<file path="config.mk">
export PLATFORM = asap7
export DESIGN_NAME = bcd_seg7_scan_flat
export DESIGN_NICKNAME = d
export VERILOG_FILES = /design/src/rtl/seg7_pkg.sv /design/src/rtl/bcd_seg7_scan_if.sv /design/src/rtl/bcd_to_seg7.sv /design/src/rtl/bcd_seg7_scan.sv /design/src/flat_wrapper.sv
export SDC_FILE = /design/constraint.sdc
export NUM_CORES = 1
export LEC_CHECK = 0
export ABC_AREA = 1
export BUFFER_PORTS_ARGS = -buffer_cell BUFx2_ASAP7_75t_R
export CORE_MARGIN = 1
export CORE_UTILIZATION = 55
export CORNER = BC
export DETAILED_ROUTE_END_ITERATION = 12
export PLACE_DENSITY_LB_ADDON = 0.3
export SLEW_MARGIN = 15
export SYNTH_ARGS = -nofsm -noshare
export SYNTH_HDL_FRONTEND = slang
export SYNTH_SLANG_ARGS = --single-unit
</file>
<file path="constraint.sdc">
# times in ps, capacitances in fF
create_clock -name clk -period 230 [get_ports clk]
set_input_delay 11.5 -clock clk [delete_from_list [all_inputs] [get_ports clk]]
set_output_delay 11.5 -clock clk [all_outputs]
set_load 1 [all_outputs]
</file>
<file path="src/rtl/seg7_pkg.sv">
// Purpose: shared glyph constants, glyph lookup and scan FSM state type for the 7-seg scanner.
// Latency: n/a (declarations only).
// Backpressure: n/a.
package seg7_pkg;

    // Segment order is {g,f,e,d,c,b,a}, active-low.
    localparam logic [6:0] SEG_BLANK = 7'h7F;
    localparam logic [6:0] SEG_DASH  = 7'b0111111;

    typedef enum logic {
        S_BLANK = 1'b0,
        S_DRIVE = 1'b1
    } state_t;

    // Decimal glyphs for 0-9; any non-decimal nibble renders as '-'.
    function automatic logic [6:0] seg7_glyph(input logic [3:0] nibble);
        logic [6:0] g;
        case (nibble)
            4'd0:    g = 7'b1000000;
            4'd1:    g = 7'b1111001;
            4'd2:    g = 7'b0100100;
            4'd3:    g = 7'b0110000;
            4'd4:    g = 7'b0011001;
            4'd5:    g = 7'b0010010;
            4'd6:    g = 7'b0000010;
            4'd7:    g = 7'b1111000;
            4'd8:    g = 7'b0000000;
            4'd9:    g = 7'b0010000;
            default: g = SEG_DASH;
        endcase
        return g;
    endfunction

endpackage

</file>
<file path="src/rtl/bcd_seg7_scan_if.sv">
// Purpose: groups the BCD load path and the display drive lines of the scanner.
// Latency: n/a (wiring only).
// Backpressure: none; bcd_valid is a fire-and-forget strobe.
interface bcd_seg7_scan_if;
    import seg7_pkg::*;

    logic [15:0] bcd;
    logic        bcd_valid;
    logic        blank_lz;
    logic [3:0]  dp_mask;
    logic [3:0]  an;
    logic [6:0]  seg;
    logic        dp;

    // Producer of the BCD word and display options; observes the display lines.
    modport master (
        output bcd, bcd_valid, blank_lz, dp_mask,
        input  an, seg, dp
    );

    // The scanner itself.
    modport slave (
        input  bcd, bcd_valid, blank_lz, dp_mask,
        output an, seg, dp
    );

endinterface

</file>
<file path="src/rtl/bcd_to_seg7.sv">
// Purpose: one BCD nibble to active-low 7-segment pattern, with forced blank.
// Latency: combinational.
// Backpressure: none.
module bcd_to_seg7
    import seg7_pkg::*;
(
    input  logic [3:0] nibble,
    input  logic       blank,
    output logic [6:0] seg
);

    // Blank wins over the glyph so leading-zero suppression can reuse this path.
    always_comb begin
        seg = blank ? SEG_BLANK : seg7_glyph(nibble);
    end

endmodule

</file>
<file path="src/rtl/bcd_seg7_scan.sv">
// Purpose: latch a 4-digit packed BCD word and scan it onto a common-anode 7-seg display.
// Latency: load visible on outputs two edges after the strobe edge; outputs are registered.
// Backpressure: none; every bcd_valid strobe overwrites the display word.
module bcd_seg7_scan
    import seg7_pkg::*;
#(
    parameter int SCAN_DIV  = 50000,
    parameter int BLANK_CYC = 16
) (
    input  logic            clk,
    input  logic            rst_n,
    bcd_seg7_scan_if.slave  bus
);

    localparam int PW = (SCAN_DIV > 1) ? $clog2(SCAN_DIV) : 1;
    localparam logic [PW-1:0] PS_LAST    = PW'(SCAN_DIV - 1);
    localparam logic [PW-1:0] BLANK_LAST = PW'((BLANK_CYC > 0) ? (BLANK_CYC - 1) : 0);
    // With no gap the FSM lives in S_DRIVE permanently.
    localparam state_t RST_STATE = (BLANK_CYC == 0) ? S_DRIVE : S_BLANK;

    logic [15:0]   disp_reg;
    logic [PW-1:0] prescale;
    logic [1:0]    idx;
    state_t        state;
    logic [3:0]    an_q;
    logic [6:0]    seg_q;
    logic          dp_q;

    logic          wrap;
    logic [3:0]    cur_nibble;
    logic          lz_blank;
    logic [6:0]    dec_seg;

    assign wrap       = (prescale == PS_LAST);
    assign cur_nibble = disp_reg[{idx, 2'b00} +: 4];

    // Display word: replaced on each strobe, independent of scan position.
    always_ff @(posedge clk or negedge rst_n) begin
        if (!rst_n) begin
            disp_reg <= 16'h0000;
        end else if (bus.bcd_valid) begin
            disp_reg <= bus.bcd;
        end
    end

    // Slot timer and digit index; index steps only on the slot wrap.
    always_ff @(posedge clk or negedge rst_n) begin
        if (!rst_n) begin
            prescale <= '0;
            idx      <= 2'd0;
        end else if (wrap) begin
            prescale <= '0;
            idx      <= idx + 2'd1;
        end else begin
            prescale <= prescale + PW'(1);
        end
    end

    // Leading-zero suppression: digit k blanks when it and every higher nibble is zero.
    always_comb begin
        lz_blank = 1'b0;
        case (idx)
            2'd1: lz_blank = (disp_reg[15:4]  == 12'h000);
            2'd2: lz_blank = (disp_reg[15:8]  == 8'h00);
            2'd3: lz_blank = (disp_reg[15:12] == 4'h0);
            default: lz_blank = 1'b0;
        endcase
        lz_blank = lz_blank & bus.blank_lz;
    end

    bcd_to_seg7 u_dec (
        .nibble (cur_nibble),
        .blank  (lz_blank),
        .seg    (dec_seg)
    );

    // Slot FSM with registered drive outputs; reset turns all anodes off at once.
    always_ff @(posedge clk or negedge rst_n) begin
        if (!rst_n) begin
            state <= RST_STATE;
            an_q  <= 4'b1111;
            seg_q <= SEG_BLANK;
            dp_q  <= 1'b1;
        end else begin
            case (state)
                S_BLANK: begin
                    an_q  <= 4'b1111;
                    seg_q <= SEG_BLANK;
                    dp_q  <= 1'b1;
                    if (prescale == BLANK_LAST) begin
                        state <= S_DRIVE;
                    end
                end
                S_DRIVE: begin
                    an_q  <= ~(4'b0001 << idx);
                    seg_q <= dec_seg;
                    dp_q  <= ~bus.dp_mask[idx];
                    if (wrap && (BLANK_CYC != 0)) begin
                        state <= S_BLANK;
                    end
                end
                default: begin
                    state <= RST_STATE;
                    an_q  <= 4'b1111;
                    seg_q <= SEG_BLANK;
                    dp_q  <= 1'b1;
                end
            endcase
        end
    end

    assign bus.an  = an_q;
    assign bus.seg = seg_q;
    assign bus.dp  = dp_q;

endmodule

</file>
<file path="src/flat_wrapper.sv">
// flat-port wrapper written by rule: the top's interface ports become plain ports
module bcd_seg7_scan_flat import seg7_pkg::*;
#(
    parameter int SCAN_DIV  = 50000,
    parameter int BLANK_CYC = 16
)
  (clk, rst_n, bus_bcd, bus_bcd_valid, bus_blank_lz, bus_dp_mask, bus_an, bus_seg, bus_dp);
  bcd_seg7_scan_if bus_i ();
  input  logic clk;
  input  logic rst_n;
  input wire logic [$bits(bus_i.bcd)-1:0] bus_bcd;
  input wire logic [$bits(bus_i.bcd_valid)-1:0] bus_bcd_valid;
  input wire logic [$bits(bus_i.blank_lz)-1:0] bus_blank_lz;
  input wire logic [$bits(bus_i.dp_mask)-1:0] bus_dp_mask;
  output wire logic [$bits(bus_i.an)-1:0] bus_an;
  output wire logic [$bits(bus_i.seg)-1:0] bus_seg;
  output wire logic [$bits(bus_i.dp)-1:0] bus_dp;
  assign bus_i.bcd = bus_bcd;
  assign bus_i.bcd_valid = bus_bcd_valid;
  assign bus_i.blank_lz = bus_blank_lz;
  assign bus_i.dp_mask = bus_dp_mask;
  assign bus_an = bus_i.an;
  assign bus_seg = bus_i.seg;
  assign bus_dp = bus_i.dp;
  bcd_seg7_scan #(.SCAN_DIV(SCAN_DIV), .BLANK_CYC(BLANK_CYC)) u_core (.clk(clk), .rst_n(rst_n), .bus(bus_i));
endmodule
</file>
== Yosys cells after proc, flatten, opt, wreduce, memory -nomap -nowiden ==
Memory sizes are Yosys's and may differ from the RTL's.
Cells that the tools add are included.
Word-level totals
  output and inout port bits: 12
  word-level logic and storage cells: 36
  ROM bits: 112
  memories: 1
  register bits: 47
Operators by class
  bitwise operators: 4
  eq/ne operators: 5
  reduce and logical (&&, ||, !) cells: 3
  shifts and indexed selects: 2
  order comparisons: 1
  mux-type cells: 11
  add/subtract/negate cells: 2
Memories
  (no name shown): depth 16, bits a word 7, read ports 1, clocked after memory_dff 0, write ports 0, line seg7_pkg.sv:18  | case (nibble)
Operator list (number)
  adder 16 x 1 -> 16 bit, second input constant: 1
  == test 16 bit, second input constant: 1
  == test 16 x 4 -> 1 bit, second input constant: 1
  two-way mux 16 bit: 1
  variable part select 16 x 5 -> 4 bit: 1
  case mux 7 bit (2 select lines): 1
  zero test 12 bit: 1
  zero test 8 bit: 1
  case mux 4 bit (2 select lines): 1
  two-way mux 7 bit: 1
  == test 2 bit, second input constant: 2
  zero test 4 bit: 1
  NOT 4 bit: 1
  case mux 1 bit (2 select lines): 2
  << shifter 1 x 2 -> 4 bit, first input constant: 1
  < comparator 2 x 3 -> 1 bit, second input constant: 1
  two-way mux 1 bit: 3
  case mux 1 bit (3 select lines): 1
  adder 2 x 1 -> 2 bit, second input constant: 1
  binary-select mux 1 bit (select 2 bit): 1
  == test 2 x 1 -> 1 bit, second input constant: 1
  NOT 1 bit: 2
  bitwise AND 1 bit: 1

== Longest topological paths before layout ==
Gate-level depths: netlist of run 1.
  word-level depth: 5
  mapped depth: 9
  mapped depth without buffers: 8

== Modules after synthesis ==
A second synthesis of run 1 with hierarchy kept.
Second synthesis, totals
  cell total of the unflattened synthesis: 296
  area, all modules: 40.882 um2
By module, submodules not included
  bcd_seg7_scan: cells each 272, area an instance 38.637 um2, instances 1
  bcd_to_seg7: cells each 24, area an instance 2.245 um2, instances 1

== Worst setup path before layout of run 1 ==
Ideal clock, no wire load.
  kind: reg2reg
  from: register u_core.idx[0]
  to: register u_core.seg_q[5] (netlist: u_core.bus.seg[5])
  required time: 214.7 ps
  path buffers: 1
  cell stages (with the launch flop): 9
  arrival: 163.4 ps
  setup slack: 51.4 ps
  cells stage by stage: DFFASRHQNx1 BUFx12f NOR2x2 INVx1 AOI21x1 NOR2x2 AOI21x1 NOR2x2 OAI21x1
On the way
  word-level cells in the longest chain between the ends: 5
  elaborated cells on any way between the ends: 9
Ends and longest elaborated chain
  start, declared: line bcd_seg7_scan.sv:23  | logic [1:0] idx;
  start signal, assigned: line bcd_seg7_scan.sv:53  | idx <= idx + 2'd1;
  branches (longest 3 deep; another with memory read (16 x 7 bit))
  two-way mux 7 bit *: line bcd_to_seg7.sv:14  | seg = blank ? SEG_BLANK : seg7_glyph(nibble);
  case mux 7 bit (2 select lines) *: line bcd_seg7_scan.sv:85  | case (state)
  end signal, assigned: line bcd_seg7_scan.sv:96  | seg_q <= dec_seg;
  end, declared: line bcd_seg7_scan.sv:26  | logic [6:0] seg_q;
Mark *: on every way between the ends.
A chain may end at the register's enable or synchronous reset.

== Worst setup path in the final report of run 1 ==
  from: register u_core.idx[1]
  to: register u_core.seg_q[2] (netlist: u_core.bus.seg[2])
Same word-level chain as after synthesis.

==> results of run 1 <==
-- cell families (layout without fill, tap and decap cells) --
family / count (synthesis) / after routing
buf+inv: 52 / 132
xor+xnor: 8 / 8
simple gates: 117 / 117
flops: 47 / 47
compound gates: 60 / 60
other cells: 1 / 47
-- placed cells by master, fill, tap and decap left out --
| cell | n |
|---|---|
| BUFx2 | 82 |
| DFFASRHQNx1 | 47 |
| TIEHIx1 | 47 |
| NOR2x1 | 44 |
| INVx1 | 40 |
| NAND2x1 | 34 |
| OAI21x1 | 24 |
| AO21x1 | 17 |
| NOR2x2 | 15 |
| AOI21x1 | 14 |
| XOR2x2 | 6 |
| AND2x2 | 5 |
| AND3x1 | 5 |
| NAND2x2 | 4 |
| BUFx3 | 4 |
| INVx2 | 3 |
| AND4x1 | 3 |
| INVx3 | 2 |
| OR4x1 | 2 |
| OR3x1 | 2 |
| OA21x2 | 2 |
| AO22x1 | 2 |
| OR2x2 | 1 |
| XNOR2x2 | 1 |
| AND2x4 | 1 |
| AO21x2 | 1 |
| NAND3x1 | 1 |
| XOR2x1 | 1 |
| BUFx12 | 1 |
-- worst paths after layout --
check / startpoint / end / slack [ps] / cells after the start
setup / recovery: u_core.idx[1] / u_core.bus.seg[2] / 25 / 6
hold / removal: bus_dp_mask[0] / u_core.bus.dp / 2 / 4
setup reg to reg: u_core.idx[1] / u_core.bus.seg[2] / 25 / 6
hold reg to reg: u_core.prescale[0] / u_core.prescale[0] / 39 / 0
max in group asynchronous: rst_n / u_core.bus.seg[0] / 178 / 4
min in group asynchronous: rst_n / u_core.prescale[11] / 8 / 4
-- per-stage QoR --
step	total power, mW	setup WS, ps	hold slack, ps
2_1_floorplan	0.3367	51.36	-14.29
3_3_place_gp	0.3655	33.29	22.19
6_report	0.5397	24.95	1.704
3_5_place_dp	0.3670	28.48	22.57
4_1_cts	0.5408	26.08	0.1304
5_1_grt	0.5569	17.87	0.5495
-- where the power goes --
group	internal, mW	switching, mW
registers	0.241	0.0170
clock network	0.0701	0.0950
logic	0.0542	0.0626
-- cell usage after synthesis --
cell	count
AND2x2	5
AND3x1	5
XOR2x1	1
AO22x1	2
OR3x1	2
NAND2x1	34
NOR2x1	44
INVx1	40
NAND2x2	4
BUFx12f	2
BUFx2	3
OAI21x1	24
AND4x1	3
OR2x2	1
OR4x1	2
XNOR2x2	1
INVx3	2
XOR2x2	6
NAND3x1	1
OA21x2	2
DFFASRHQNx1	47
NOR2x2	15
AO21x1	17
BUFx6f	2
AOI21x1	14
TIEHIx1	1
AO21x2	1
INVx2	3
AND2x4	1
-- critical path: cells and delay by family, from the launching register on --
family | cells | cell delay [ps]
flip-flops | 1 | 80
AO/OA/AOI/OAI | 3 | 49
AND/OR/NAND/NOR | 2 | 32
buffers and inverters | 1 | 31
-- layer usage --
layer | vias to the layer above | GRT usage, % | part of all wire, %
M6 | 0 | 0 | 0
M3 | 113 | 14.35 | 48
M1 | 1083 | - | -
M7 | - | 0 | 0
M5 | 0 | 2.204 | 2.7
M4 | 14 | 2.775 | 9.5
M2 | 1425 | 17.90 | 39
-- final cells by class --
class | instances | area share, %
Tap cell | 62 | 3.642
Multi-Input combinational cell | 185 | 38.94
Clock buffer | 8 | 1.498
Timing Repair Buffer | 79 | 11.72
Tie cell | 47 | 4.141
Sequential cell | 47 | 35.89
Inverter | 45 | 4.170
-- what timing repair did --
action,4_1_cts,5_1_grt
hold endpoints to repair,35,1
setup endpoints to repair,0,0
hold buffers,39,1
==> results.md, run 1 <==
- Outcome: finished clean
- Final setup fails: 0
- Die height: 10.56 um
- Die ar.: 111.5 um^2
- Crit Path Class: flop to flop
- Placed Instance Area: 45.99 um^2
- Post-synthesis xor/xnor area fraction: 3.220%
- Fin. max-slew vios: 0
- Critical Path AT: 235 ps
- CTS tree: built
- Compound-Gate Fraction of Synth Area: 16.10%
- Htree depth: 2
- Clock skew: 3.836 ps
- Post-synthesis adder-cell area fraction: 0%
- Syn Area/Cell: 0.1414 um^2
- Fin cells: 473
- Wl on M2: 247 um
- DRC viols: 0
- Worst hold path type: primary input to flop
- Slew HR: 67.99%
- Num CTS Buffers: 5
- Pwr Density: 10870 nW/um^2
- Max Clk Rate: 4877 MHz
- Via/cell ratio: 5.571
- Longest Clk Path Bufs: 2
- First-pass GRT wire length: 1109 um
- IO buf count: 35
- Final Util: 69.52%
- Fin crit period: 205.0 ps
- Core ar.: 71.41 um^2
- Final Cycle Share: 89.15%
- Root Driver: BUFx2
- TNS Setup: 0 ps
- Routed wl M4: 60 um
- Area share of and/or/nand/nor cells after synthesis: 28.65%
- Post-CTS Setup Bufs: 0
- Yosys warning total: 1
- Largest family of logic cells by synthesized area: simple AND/OR/NAND/NOR gates
- Via count: 2635
- Drt first pass iters: 3
- Ant diodes: 0
- CP Launch Type: flop
- Cells after Synth: 285
- Multi-input logic area: 19.33 um^2
- CP Cell Sequence: INVx3 -> AOI21x1 -> NOR2x2 -> AOI21x1 -> NOR2x2 -> OAI21x1
- LEAKAGE: 23.81 nW
- Seq. cell area: 17.82 um^2
- Worst setup EP type: flop
- Wire per inst: 1.332 um
- M3 wire len: 305 um
- Top-area cell type share of the netlist area: 44.21%
- RSZ-0062 raised after global routing: false
- Max_cap viols: 0
- Detailed Place HPWL: 471.9 um
- Dominant cells by area after synthesis: DFFASRHQNx1 (44%), NOR2x1 (9.6%), NAND2x1 (7.4%)
- Share of cells above drive strength 1: 31.14%
- Drt total wl: 630 um
- Library cells used by synthesis: 29
- Clock transition at path regs: 30 ps
- # IOs: 36
- Total clock sinks: 47
- Hold Vio Cnt, Final: 0
- Worst path slowest cell: DFFASRHQNx1
- Number of synthesized register bits: 47
- Sequential area share after synthesis: 44.21%
- CP Data Required Time: 260 ps
- Tot GR Track Use: 7.579%
- Cts repair resizes: 0
- Final net count: 434
- Syn-to-layout area delta: 23.19%
- Starting density of the core: 56.43%
- Row Count: 31
- Number of cells after detailed placement: 425
- Die X: 10.56 um
- Slew @ Worst Pin: 102.4 ps
- Skew-Pair Late Insertion Delay: 40 ps
- Syn Std Cell Area: 40.30 um^2
- Post-route design area: 49.64 um^2
- Pin count of the biggest net entering global routing: 33
- Crit-path max cell delay: 80 ps
- Top cell type by total area after synthesis: DFFASRHQNx1
- Antenna-violating nets left: 0
- Worst vdd ir: 0.003538 V
- Grt total ovfl: 0
- Critical path peak fanout: 10
- Initial DRC count: 28
- Final GP Congestion: 0.5428
- Fillers: 380
- Number of global-route vias before repair: 2454
No activity file was read; power rests on OpenSTA's default activity.
==> run 2, diff against run 1 <==
--- a/config.mk
+++ b/config.mk
@@ -15,4 +15,6 @@
 export SLEW_MARGIN = 15
 export SYNTH_ARGS = -nofsm -noshare
 export SYNTH_HDL_FRONTEND = slang
+export SYNTH_HIERARCHICAL = 1
+export SYNTH_MINIMUM_KEEP_SIZE = 0
 export SYNTH_SLANG_ARGS = --single-unit
==> run 2 against run 1 <==
The run now ends with hold timing unresolved. Clock skew up 1.2 ps. Hold slack got worse by 2.4 ps. Via count up 4.3%. Sequential share of layout area shrank 0.58 points. Critical path type unchanged. Critical endpoint is now u_core/bus.seg[0]. Largest power group unchanged.
==> results.md, run 2 <==
- Pwr Density: 10770 nW/um^2 (was 10870 nW/um^2)
- Flop-to-flop setup slack: 11 ps (was 25 ps)
- Fin crit period: 219.3 ps (was 205.0 ps)
- Starting density of the core: 56.89% (was 56.43%)
- Post-route design area: 50.46 um^2 (was 49.64 um^2)
- Final Power: 543.2 uW (was 539.7 uW)
- Launch point of the critical path: u_core/idx[0] (was u_core.idx[1])
- Worst Reg-to-Reg Cells: 10 (was 6)
- Cells after Synth: 296 (was 285)
- Drt first pass iters: 3 (unchanged)
- Critical Path AT: 249 ps (was 235 ps)
- Commonest non-fill, non-tap cell in the layout: BUFx2 (unchanged)
- Ant diodes: 0 (unchanged)
- Top cell type by total area after synthesis: DFFASRHQNx1 (unchanged)
- Ys async rst share: 100.0% (unchanged)
- Crit Path Class: flop to flop (unchanged)
- Grt total ovfl: 0 (unchanged)
- TNS Setup: 0 ps (unchanged)
- Hold Vio Cnt, Final: 2 (was 0)
- Worst hold path type: primary input to asynchronous set/reset pin (was primary input to flop)
- Core ar.: 71.86 um^2 (was 71.41 um^2)
- CP Launch Type: flop (unchanged)
- Final setup fails: 0 (unchanged)
- Worst setup EP type: flop (unchanged)
- Via count: 2748 (was 2635)
- M2 GRT Util: 16.49% (was 17.90%)
- Pin count of the biggest net entering global routing: 48 (was 33)
- Die X: 10.62 um (was 10.56 um)
- R2r endpoint: u_core/bus.seg[0] (was u_core.bus.seg[2])
- Placed Instance Area: 46.55 um^2 (was 45.99 um^2)
- Fillers: 383 (was 380)
- Top-area cell type share of the netlist area: 43.58% (was 44.21%)
- Outcome: finished, violations left (was finished clean)
- Yosys warning total: 34 (was 1)
- Share of cells above drive strength 1: 30.71% (was 31.14%)
- Top Usage Layer GRT: M2 (unchanged)
- First-pass GRT wire length: 1120 um (was 1109 um)
- Wire per inst: 1.355 um (was 1.332 um)
- Post-CTS Setup Bufs: 0 (unchanged)
- Top-count cell post-synth: NOR2x1 (was DFFASRHQNx1)
- Row Count: 31 (unchanged)
- Die height: 10.62 um (was 10.56 um)
- Number of global-route vias before repair: 2654 (was 2454)
- Total clock sinks: 47 (unchanged)
- Syn Std Cell Area: 40.88 um^2 (was 40.30 um^2)
- Final GP Congestion: 0.5377 (was 0.5428)
- CTS tree: built (unchanged)
- Clock transition at path regs: 33 ps (was 30 ps)
- Htree depth: 2 (unchanged)
- # IOs: 36 (unchanged)
- Crit-path max cell delay: 47 ps (was 80 ps)
- Hold slack: -0.6646 ps (was 1.704 ps)
- Max_cap viols: 0 (unchanged)
- Hold_buf cts: 37 (was 39)
- DRC viols: 0 (unchanged)
- Initial DRC count: 58 (was 28)
- Final net count: 443 (was 434)
- Drt total wl: 653 um (was 630 um)
- Routed wl M4: 65 um (was 60 um)
- Num CTS Buffers: 5 (unchanged)
- CP Data Required Time: 259 ps (was 260 ps)
- Ys flop type: DFFASRHQNx1 (unchanged)
- Worst vdd ir: 0.003622 V (was 0.003538 V)
- Longest Clk Path Bufs: 2 (unchanged)
- Syn-to-layout area delta: 23.43% (was 23.19%)
- M3 usage: 15.79% (was 14.35%)
- M3 wire len: 325 um (was 305 um)
- Final Cycle Share: 95.37% (was 89.15%)
- Syn Area/Cell: 0.1381 um^2 (was 0.1414 um^2)
- Antenna-violating nets left: 0 (unchanged)
- Root Driver: BUFx2 (unchanged)
- Die ar.: 112.8 um^2 (was 111.5 um^2)
- RSZ-0062 raised after global routing: false (unchanged)
- Final Util: 70.22% (was 69.52%)
- Skew-Pair Late Insertion Delay: 42 ps (was 40 ps)
- Tot GR Track Use: 7.589% (was 7.579%)
- CP Cell Sequence: BUFx3 -> NOR2x1 -> BUFx3 -> AO22x1 -> AO21x1 -> INVx1 -> NAND2x1 -> NAND2x1 -> OAI21x1 -> OR2x2 (was INVx3 -> AOI21x1 -> NOR2x2 -> AOI21x1 -> NOR2x2 -> OAI21x1)
- Synth top cells by count: NOR2x1 (53), DFFASRHQNx1 (47), INVx1 (39) (was DFFASRHQNx1 (47), NOR2x1 (44), INVx1 (40))
- Critical path peak fanout: 11 (was 10)
- Number of synthesized register bits: 47 (unchanged)
- IO buf count: 35 (unchanged)
- Worst path slowest cell: DFFASRHQNx1 (unchanged)
- Cts repair resizes: 0 (unchanged)
- Detailed Place HPWL: 468.8 um (was 471.9 um)
- Clock skew: 4.988 ps (was 3.836 ps)
- Wl on M2: 242 um (was 247 um)
- Fin. max-slew vios: 0 (unchanged)
- Library cells used by synthesis: 28 (was 29)
- Reg2reg start: u_core/idx[0] (was u_core.idx[1])
- Commonest cells after routing, fill and taps aside: BUFx2 (82), NOR2x1 (53), DFFASRHQNx1 (47), TIEHIx1 (47), INVx1 (39) (was BUFx2 (82), DFFASRHQNx1 (47), TIEHIx1 (47), NOR2x1 (44), INVx1 (40))
- LEAKAGE: 23.91 nW (was 23.81 nW)
- End of the critical path: u_core/bus.seg[0] (was u_core.bus.seg[2])
- Failing checks: hold timing
- Via/cell ratio: 5.701 (was 5.571)
- Slew @ Worst Pin: 164.1 ps (was 102.4 ps)
- Sequential area share after synthesis: 43.58% (was 44.21%)
- Dominant cells by area after synthesis: DFFASRHQNx1 (44%), NOR2x1 (11%), AO21x1 (6.2%) (was DFFASRHQNx1 (44%), NOR2x1 (9.6%), NAND2x1 (7.4%))
- Max Clk Rate: 4559 MHz (was 4877 MHz)
- Slew HR: 48.72% (was 67.99%)
- GR Util M4: 2.649% (was 2.775%)
[run 2: changes by cell type after synthesis, sizes merged, moves of 3 or more]
cell / delta
NAND3: +5
BUF: +4
AOI21: -5
OR2: +6
AO22: +3
OAI21: -13
NAND2: -5
NOR3: +5
AND3: +4
AO21: +11
AND4: -3
[run 2: kinds of logic after synthesis]
group / after synthesis / synth area share [%]
other: 1 / 0.1070
buffers and inverters: 55 / 7.668
xor gates and xnor gates: 9 / 3.566
DFF: 47 / 43.58
AOI/OAI and AO/OA: 57 / 14.37
and+or+nand+nor: 127 / 30.71
[run 2: how the worst min path moves through the flow]
stage                     slack, ps  cells past startpoint                   to
after global placement           25                      2  u_core/disp_reg[11]
final                          -0.7                      1   u_core/prescale[2]
after detailed placement         25                      2  u_core/disp_reg[13]
after global routing           -0.2                      4   u_core/disp_reg[5]
after floorplan                 -14                      0     u_core/bus.an[0]
after CTS                       0.3                      4   u_core/disp_reg[4]
[run 2: through the flow]
step,setup WS [ps],instances
floorplan,17.74,342
global placement,20.97,432
detailed placement,17.68,432
CTS,11.66,477
global route,3.905,482
finish,10.66,482
[run 2: where the power goes]
group	switching, mW	internal, mW	leakage, nW	total (mW)
clock	0.0981	0.0812	0.647	0.179
sequential	0.0119	0.241	5.31	0.253
combinational	0.0559	0.0552	18.0	0.111
[run 2: worst max-delay path, delay by kind of cell (launching register included)]
| kind | cells | cell delay, ps |
|---|---|---|
| AOI/OAI and AO/OA | 3 | 46 |
| buffers and inverters | 3 | 58 |
| DFF | 1 | 47 |
| and+or+nand+nor | 4 | 54 |
[run 2: final cells by class]
cell class              instances  area (um^2)  area share (%)
flip-flops and latches         47        17.82           35.31
inverters                      44        2.085           4.132
tie cells                      47        2.056           4.074
multi-input cells             193        19.89           39.41
clock buffers                   7       0.7727           1.531
repair buffers                 81        5.963           11.82
well taps                      62        1.808           3.583
clock inverters                 1      0.07290          0.1445
[run 2: layer usage]
| metal | part of all wire, % | vias up |
|---|---|---|
| M5 | 2.9 | 0 |
| M7 | 0 | - |
| M3 | 50 | 145 |
| M2 | 37 | 1474 |
| M4 | 10 | 18 |
| M1 | - | 1111 |
| M6 | 0 | 0 |
